**src/rtl/buf_wr_arbiter_pkg.sv**
```systemverilog
// Shared types and constants for the buffer write arbiter and its round-robin picker.
package buf_wr_arbiter_pkg;

    typedef enum logic [0:0] {
        IDLE  = 1'b0,
        BURST = 1'b1
    } state_t;

    localparam int BUF_ADDR_WIDTH = 3;
    localparam int CNT_WIDTH      = BUF_ADDR_WIDTH + 1;
    localparam int GRANT_WIDTH    = 3;

    // Round-robin successor of a grant index, wrapping at num_req.
    function automatic logic [GRANT_WIDTH-1:0] rr_next(input logic [GRANT_WIDTH-1:0] cur,
                                                       input int num_req);
        logic [GRANT_WIDTH-1:0] nxt;
        if (int'(cur) >= num_req - 1) begin
            nxt = {GRANT_WIDTH{1'b0}};
        end else begin
            nxt = cur + {{(GRANT_WIDTH-1){1'b0}}, 1'b1};
        end
        return nxt;
    endfunction

endpackage

```
**src/rtl/buf_wr_arbiter_rr_pick.sv**
```systemverilog
// Combinational round-robin picker: first set request at or above i_ptr, wrapping to 0.
module rr_pick
    import buf_wr_arbiter_pkg::*;
#(
    parameter int NUM_REQ   = 4,
    parameter int IDX_WIDTH = GRANT_WIDTH
) (
    input  logic [NUM_REQ-1:0]   i_req,
    input  logic [IDX_WIDTH-1:0] i_ptr,
    output logic [NUM_REQ-1:0]   o_onehot,
    output logic [IDX_WIDTH-1:0] o_idx
);

    logic w_found;

    // Pass one scans ptr..top; pass two covers the wrapped range below ptr.
    always_comb begin
        o_onehot = {NUM_REQ{1'b0}};
        o_idx    = {IDX_WIDTH{1'b0}};
        w_found  = 1'b0;
        for (int i = 0; i < NUM_REQ; i++) begin
            if (!w_found && i_req[i] && (i >= int'(i_ptr))) begin
                w_found     = 1'b1;
                o_onehot[i] = 1'b1;
                o_idx       = IDX_WIDTH'(i);
            end else begin
                w_found = w_found;
            end
        end
        for (int i = 0; i < NUM_REQ; i++) begin
            if (!w_found && i_req[i]) begin
                w_found     = 1'b1;
                o_onehot[i] = 1'b1;
                o_idx       = IDX_WIDTH'(i);
            end else begin
                w_found = w_found;
            end
        end
    end

endmodule

```
**src/rtl/buf_wr_arbiter.sv**
```systemverilog
// Round-robin burst write arbiter, occupancy counter and valid/ready read stream for a shared buffer.
// Define BUF_WR_ARBITER_BURST_LOCK_EN to hold the grant until req_last; otherwise every beat re-arbitrates.
module buf_wr_arbiter
    import buf_wr_arbiter_pkg::*;
#(
    parameter int NUM_REQ    = 4,
    parameter int DEPTH      = 8,
    parameter int ADDR_WIDTH = 3,
    parameter int DATA_WIDTH = 64
) (
    input  logic                          clk,
    input  logic                          reset_n,
    input  logic [NUM_REQ-1:0]            req_valid,
    input  logic [NUM_REQ-1:0]            req_last,
    input  logic [NUM_REQ*DATA_WIDTH-1:0] req_data,
    output logic [NUM_REQ-1:0]            req_ready,
    output logic [GRANT_WIDTH-1:0]        grant_id,
    output logic                          buf_wr,
    output logic [DATA_WIDTH-1:0]         buf_datain,
    output logic                          buf_rd,
    input  logic [DATA_WIDTH-1:0]         buf_dataout,
    input  logic                          buf_empty,
    output logic                          m_valid,
    output logic [DATA_WIDTH-1:0]         m_data,
    input  logic                          m_ready,
    output logic [ADDR_WIDTH:0]           count,
    output logic                          full
);

    localparam logic [ADDR_WIDTH:0] CNT_ONE  = {{ADDR_WIDTH{1'b0}}, 1'b1};
    localparam logic [ADDR_WIDTH:0] CNT_FULL = (ADDR_WIDTH+1)'(DEPTH);

    state_t                  r_state;
    state_t                  w_state_nxt;
    logic [GRANT_WIDTH-1:0]  r_grant;
    logic [GRANT_WIDTH-1:0]  w_grant_nxt;
    logic [GRANT_WIDTH-1:0]  r_rr_ptr;
    logic [GRANT_WIDTH-1:0]  w_rr_ptr_nxt;
    logic [ADDR_WIDTH:0]     r_count;
    logic [ADDR_WIDTH:0]     w_count_nxt;
    logic                    r_full;
    logic [NUM_REQ-1:0]      w_pick_onehot;
    logic [GRANT_WIDTH-1:0]  w_pick_idx;
    logic                    w_g_valid;
    logic                    w_g_last;
    logic [DATA_WIDTH-1:0]   w_g_data;
    logic                    w_burst_end;

    rr_pick #(
        .NUM_REQ   (NUM_REQ),
        .IDX_WIDTH (GRANT_WIDTH)
    ) u_rr_pick (
        .i_req    (req_valid),
        .i_ptr    (r_rr_ptr),
        .o_onehot (w_pick_onehot),
        .o_idx    (w_pick_idx)
    );

    // Granted requester's lane mux and ready; gating on r_full keeps ready independent of m_ready.
    always_comb begin
        w_g_valid = 1'b0;
        w_g_last  = 1'b0;
        w_g_data  = {DATA_WIDTH{1'b0}};
        req_ready = {NUM_REQ{1'b0}};
        for (int i = 0; i < NUM_REQ; i++) begin
            if (r_grant == GRANT_WIDTH'(i)) begin
                w_g_valid    = req_valid[i];
                w_g_last     = req_last[i];
                w_g_data     = req_data[i*DATA_WIDTH +: DATA_WIDTH];
                req_ready[i] = (r_state == BURST) && !r_full;
            end else begin
                req_ready[i] = 1'b0;
            end
        end
    end

    assign buf_wr     = (r_state == BURST) && w_g_valid && !r_full;
    assign buf_datain = w_g_data;

`ifdef BUF_WR_ARBITER_BURST_LOCK_EN
    assign w_burst_end = buf_wr && w_g_last;
`else
    logic w_last_unused;
    assign w_last_unused = w_g_last;
    assign w_burst_end   = buf_wr;
`endif

    assign m_valid = !buf_empty;
    assign m_data  = buf_dataout;
    assign buf_rd  = !buf_empty && m_ready;

    // Next-state: IDLE registers the round-robin pick, BURST releases on the ending beat.
    always_comb begin
        w_state_nxt  = r_state;
        w_grant_nxt  = r_grant;
        w_rr_ptr_nxt = r_rr_ptr;
        case (r_state)
            IDLE: begin
                if ((|w_pick_onehot) && !r_full) begin
                    w_state_nxt = BURST;
                    w_grant_nxt = w_pick_idx;
                end else begin
                    w_state_nxt = IDLE;
                end
            end
            BURST: begin
                if (w_burst_end) begin
                    w_state_nxt  = IDLE;
                    w_rr_ptr_nxt = rr_next(r_grant, NUM_REQ);
                end else begin
                    w_state_nxt = BURST;
                end
            end
            default: begin
                w_state_nxt = IDLE;
            end
        endcase
    end

    // Occupancy update; a simultaneous write and read cancel.
    always_comb begin
        case ({buf_wr, buf_rd})
            2'b10:   w_count_nxt = r_count + CNT_ONE;
            2'b01:   w_count_nxt = r_count - CNT_ONE;
            default: w_count_nxt = r_count;
        endcase
    end

    // State, grant, pointer and occupancy registers.
    always_ff @(posedge clk or negedge reset_n) begin
        if (!reset_n) begin
            r_state  <= IDLE;
            r_grant  <= {GRANT_WIDTH{1'b0}};
            r_rr_ptr <= {GRANT_WIDTH{1'b0}};
            r_count  <= {(ADDR_WIDTH+1){1'b0}};
            r_full   <= 1'b0;
        end else begin
            r_state  <= w_state_nxt;
            r_grant  <= w_grant_nxt;
            r_rr_ptr <= w_rr_ptr_nxt;
            r_count  <= w_count_nxt;
            r_full   <= (w_count_nxt == CNT_FULL);
        end
    end

    assign grant_id = r_grant;
    assign count    = r_count;
    assign full     = r_full;

endmodule

```
**config.mk**
```make
export PLATFORM = asap7
export DESIGN_NAME = buf_wr_arbiter
export DESIGN_NICKNAME = d
export VERILOG_FILES = /design/src/rtl/buf_wr_arbiter_pkg.sv /design/src/rtl/buf_wr_arbiter_rr_pick.sv /design/src/rtl/buf_wr_arbiter.sv
export SDC_FILE = /design/constraint.sdc
export NUM_CORES = 1
export LEC_CHECK = 0
export BUFFER_PORTS_ARGS = -buffer_cell BUFx2_ASAP7_75t_R
export CAP_MARGIN = 40
export CORE_AREA = 1 1 15.3 15.5
export CORNER = BC
export DETAILED_ROUTE_END_ITERATION = 10
export DIE_AREA = 0 0 16.3 16.5
export GPL_ROUTABILITY_DRIVEN = 0
export SYNTH_ARGS = -nofsm -noshare
export SYNTH_HDL_FRONTEND = slang
export SYNTH_SLANG_ARGS = --single-unit
```
**constraint.sdc**
```tcl
# times in ps, capacitances in fF
create_clock -name clk -period 800 [get_ports clk]
set_input_delay 160 -clock clk [delete_from_list [all_inputs] [get_ports clk]]
set_output_delay 160 -clock clk [all_outputs]
set_load 10 [all_outputs]
```
* Word-level counts from Yosys, hierarchy flattened
Index checks and enable logic that the tools add are counted.
** Storage, ports and cells
- Logic and storage cells :: 87
- Register bits :: 12
- Bits of input ports :: 332
** Operators by class
- Mux-type cells :: 38
- Reduce and logical (&&, ||, !) cells :: 29
- Add/subtract/negate cells :: 3
- Bitwise gates (word level) :: 1
- Equality and inequality tests :: 6
- $lt $le $gt $ge :: 5
** Operators by type and width (number)
- 2-to-1 mux 64 bit :: 4
- 2-to-1 mux 1 bit :: 25
- logical AND 1 bit :: 16
- 2-to-1 mux 2 bit :: 6
- zero test 1 bit :: 9
- case mux 4 bit (2 select lines) :: 1
- equality test 3 x 2 -> 1 bit, second input constant :: 2
- >= comparator 1 x 3 -> 1 bit, first input constant :: 2
- >= comparator 2 x 3 -> 1 bit, first input constant :: 2
- adder 4 x 1 -> 4 bit, second input constant :: 1
- equality test 4 bit, second input constant :: 1
- AND reduction 2 bit :: 2
- OR reduction 4 bit :: 1
- subtractor 4 x 1 -> 4 bit, second input constant :: 1
- adder 3 x 1 -> 3 bit, second input constant :: 1
- equality test 3 x 1 -> 1 bit, second input constant :: 1
- >= comparator 3 x 2 -> 1 bit, second input constant :: 1
- zero test 3 bit :: 1
- 2-to-1 mux 3 bit :: 1
- equality test 2 x 1 -> 1 bit, second input constant :: 1
- equality test 2 bit, second input constant :: 1
- case mux 1 bit (2 select lines) :: 1
- inverter 1 bit :: 1

* Longest topological paths before layout
- Word-level depth :: 31
- Gate-level depth with buffers :: 12

* Cells and area by module
A second synthesis with hierarchy kept.
** Second synthesis, totals
- Cell total of the unflattened synthesis :: 342
- Area, all modules :: 39.249 sq um
** Modules (own cells, without submodules)
- buf_wr_arbiter :: seq. area each 4.170 sq um, cells an instance 311, times used 1, area an instance 36.435 sq um
- rr_pick :: seq. area each 0.000 sq um, cells an instance 31, times used 1, area an instance 2.814 sq um

* Worst setup path before layout
No wires, ideal clock.
- Path kind :: input -> output
- Start :: input req_valid[0]
- End :: output buf_wr
- Slack :: 388.8 ps
- Data required time :: 640.0 ps
- Arrival :: 251.2 ps
- Stages on the path :: 4
- Path through :: AND2x2 > AO21x2 > AOI22x1 > INVx1
** On the way
- Longest elaborated chain between the ends :: 6
** RTL lines
- start, declared :: RTL line buf_wr_arbiter.sv:13 : input logic [NUM_REQ-1:0] req_valid,
- 2-to-1 mux 1 bit (4 in a row) :: RTL line buf_wr_arbiter.sv:66 : if (r_grant == GRANT_WIDTH'(i)) begin
- logical AND 1 bit (2 in a row) :: RTL line buf_wr_arbiter.sv:77 : assign buf_wr = (r_state == BURST) && w_g_valid && !r_full;
- end, declared :: RTL line buf_wr_arbiter.sv:18 : output logic buf_wr,
Every way passes these cells.

* Final worst setup path
- Start :: register r_grant[0], in the netlist grant_id[0]
- End :: output buf_datain[63]
** On the way
- Longest elaborated chain between the ends :: 5
** RTL lines
- start, declared :: RTL line buf_wr_arbiter.sv:35 : logic [GRANT_WIDTH-1:0] r_grant;
- start signal, assigned :: RTL line buf_wr_arbiter.sv:133 : r_grant <= {GRANT_WIDTH{1'b0}};
- start signal, assigned :: RTL line buf_wr_arbiter.sv:139 : r_grant <= w_grant_nxt;
- zero test 3 bit :: RTL line buf_wr_arbiter.sv:66
- 2-to-1 mux 64 bit (3 in a row) :: RTL line buf_wr_arbiter.sv:66
- 2-to-1 mux 64 bit * :: RTL line buf_wr_arbiter.sv:66
- end, declared :: RTL line buf_wr_arbiter.sv:19 : output logic [DATA_WIDTH-1:0] buf_datain,
Mark *: on every way between the ends. The rest lies on a longest branch, timed or not.

==> flow_summary.json <==
{
  "die_height_um": 16.5,
  "total_switching_power_mw": 0.627,
  "post_cts_hold_buffer_count": 0,
  "static-leakage-power_nw": 50.8,
  "worst-slew-pin-transition_ps": 186,
  "multiInputGateArea_sq_um": 40.4,
  "switching_share_pct": 56.8,
  "sink_count": 10,
  "timing.clock.skew_ps": 1.24,
  "overflow": 0,
  "report.power.total_mw": 1.10,
  "post_route_fraction_of_the_period_consumed_by_the_critical_path_pct": 56.6,
  "fillers": 1086,
  "cellInternalPower_mw": 0.476,
  "synth.top_cell.area_share_pct": 22.2,
  "pwr-share-seq_pct": 3.9,
  "detailroute.via_count": 5879,
  "dieArea_sq_um": 269,
  "sequential_cell_area_sq_um": 3.79,
  "layout.nets": 1162,
  "fraction_of_layout_instances_using_a_drive_strength_above_1_pct": 75.9,
  "antenna_cells": 0,
  "layout_commonest_cell": "BUFx2",
  "power_frac_comb_pct": 94.7,
  "finalSetupViolCount": 0,
  "path_delay_family": "buffers and inverters",
  "cts_tree": "done",
  "number_of_ports_placed_on_the_die_boundary": 475,
  "root_buffer": "BUFx4",
  "placement_rows": 53,
  "ys_ff_latch": 10,
  "timing.critical_path.required_ps": 640,
  "post_synth.cell_area_avg_sq_um": 0.0924,
  "critical-path-slowest-cell": "DFFASRHQNx1",
  "timing.max_slew.rel_slack_pct": 41.8,
  "floorplan.initialDensity_pct": 26.1,
  "cts_max_path_buffers": 2,
  "netlist_top_cells_area": "AO21x1 22%, AND2x2 22%, BUFx2 15%",
  "detailed_place_hpwl_um": 1610,
  "initialDrtViolationCount": 129,
  "cap_violations": 0,
  "hold_path.class": "reg2reg",
  "synth.yosys.warnings": 1,
  "maxClockFrequency_mhz": 2210,
  "totalNegativeSetupSlack_ps": 0,
  "drt-total-wl_um": 1980,
  "max_slew_violation_total_from_the_final_report": 0,
  "grt_util_all_layers_pct": 8.25,
  "synth.cell_area_sq_um": 53.3,
  "post-synth-top-area-cell": "AO21x1",
  "first_global_vias": 5634,
  "drt_pre_antenna_iters": 4,
  "path_class": "reg2out",
  "clk_pin_slew_worst_paths_ps": 11,
  "finalHoldViolCount": 0,
  "crit_path_max_fanout": 68,
  "grt_start_max_net_pins": 136,
  "route.antenna.remaining_nets": 0,
  "vdd_ir_drop_max_mv": 3.22,
  "post-route-min-period_ps": 453,
  "cell_area_power_density_mw_per_mm2": 14700,
  "synth_sequential_area_ratio_pct": 7.11,
  "layout_common_cells": "341 x BUFx2, 135 x AO21x1, 134 x AND2x2",
  "max_stage_delay_ps": 50,
  "post_cts_setup_buffers": 0,
  "startpoint_type": "flip-flop",
  "detail_routed_via_count_per_cell": 6.30,
  "postCtsResizedCells": 0,
  "syn2layout_area_growth_pct": 41.0,
  "clock_latency_ps": 35,
  "final.hold.worst_slack_ps": 45.0,
  "drc": 0,
  "yosysUniqueCellTypes": 31,
  "clock_tree.htree_level_count": 1,
  "crit_path_end_kind": "output pin",
  "timing.critical_path.cells": "INVx3 -> BUFx3 -> BUFx16f -> AO21x1 -> OR2x2 -> OA21x2 -> BUFx2",
  "share_of_power_burned_in_the_clock_network_pct": 1.4,
  "die-width_um": 16.3,
  "drt-wirelength-per-cell_um": 2.12,
  "port-buffer-count": 341,
  "post_synth_inst_count": 577,
  "critical_path.n_buffers_inverters": 4,
  "cts-buffers-inserted": 3,
  "grt_first_pass_wirelength_um": 2860,
  "outcome": "completed",
  "timing.critical_path.arrival_ps": 293,
  "core_sq_um": 204,
  "setup_repair_after_global_routing_missed_its_margin": "false"
}
registers in the layout, summed over array words and instances (netlist names):
register and count:
grant_id 2, count 4, r_state 1, full 1
r_rr_ptr 2
layer usage:
layer | share of wire, % | wire length [um] | global-route usage, % | vias to the layer above
M1 | - | - | - | 2334
M3 | 36 | 710 | 13.2 | 464
M7 | 0 | 0 | 0 | -
M5 | 13 | 266 | 5.38 | 56
M6 | 2.6 | 51 | 2.21 | 4
M2 | 33 | 648 | 17.5 | 2736
M4 | 15 | 300 | 3.69 | 285
worst paths after layout:
check / startpoint / end / slack (ps) / cells after the start
max: grant_id[0] / buf_datain[63] / 347 / 7
min: count[3] / count[3] / 45 / 2
max reg2reg: grant_id[0] / full / 454 / 12
min reg2reg: count[3] / count[3] / 45 / 2
max in group asynchronous: reset_n / count[2] / 665 / 1
min in group asynchronous: reset_n / count[0] / 124 / 1
worst reg2reg max path, stage delays in order, from the launching register on:
cell         delay [ps]
DFFASRHQNx1          50
BUFx6f               37
AND2x2               51
AO21x2               16
AOI22x1              21
AND2x2               25
FAx1                 23
INVx1                13
OR3x1                21
AO221x1              22
OA21x2               13
XNOR2x2              21
OA211x2              19
final cells by class:
class / instances / share of cell area [%]
tie cells: 11 / 0.640
inverters: 19 / 1.20
multi-input cells: 437 / 53.8
repair buffers: 347 / 34.8
flip-flops and latches: 10 / 5.04
well taps: 106 / 4.11
clock buffers: 3 / 0.407
Yosys cell counts:
| cell type | instances |
|---|---|
| AO21x1 | 135 |
| AND2x2 | 134 |
| BUFx2 | 107 |
| OA21x2 | 70 |
| OR2x2 | 64 |
| INVx1 | 16 |
| DFFASRHQNx1 | 10 |
| AND3x1 | 6 |
| AO221x1 | 3 |
| OR3x1 | 3 |
| OR4x1 | 3 |
| XNOR2x2 | 3 |
| AO32x1 | 2 |
| AOI22x1 | 2 |
| INVx3 | 2 |
| NOR2x1 | 2 |
| AND3x4 | 1 |
| AO21x2 | 1 |
| AO22x1 | 1 |
| BUFx4f | 1 |
| BUFx6f | 1 |
| FAx1 | 1 |
| INVx2 | 1 |
| NAND2x1 | 1 |
| NOR3x1 | 1 |
| OA211x2 | 1 |
| OAI21x1 | 1 |
| TIEHIx1 | 1 |
| TIELOx1 | 1 |
| XNOR2x1 | 1 |
| XOR2x2 | 1 |
power groups by stage:
stage / clock network, mW / registers (mW) / logic [mW]
finish: 0.0149 / 0.0430 / 1.04
global route: 0.0159 / 0.0439 / 1.08
CTS: 0.0153 / 0.0432 / 1.05
global placement: 0 / 0.0434 / 1.03
detailed placement: 0 / 0.0436 / 1.04
floorplan: 0 / 0.0411 / 0.905
stage by stage:
stage                     area (sq um)  utilization, %  worst slack [ps]  cells
after floorplan                   53.7               -               389    586
after CTS                         75.2            36.8               360    933
after detailed placement          74.9            36.7               363    930
after global routing              75.2            36.8               346    933
after global placement            73.9            36.2               363    927
final                             75.2            36.8               347    933
logic make-up (layout without fill, tap and decap cells):
family / count (synthesis) / after routing / share of synthesized area [%]
buffers and inverters: 128 / 369 / 16.8
adder cells (fa/ha/maj): 1 / 1 / 0.383
AO/OA/AOI/OAI: 216 / 216 / 38.2
flip-flops: 10 / 10 / 7.11
other: 2 / 11 / 0.164
XOR/XNOR: 5 / 5 / 1.53
AND/OR/NAND/NOR: 215 / 215 / 35.7
Note: power is estimated with default switching activity, not from simulation.
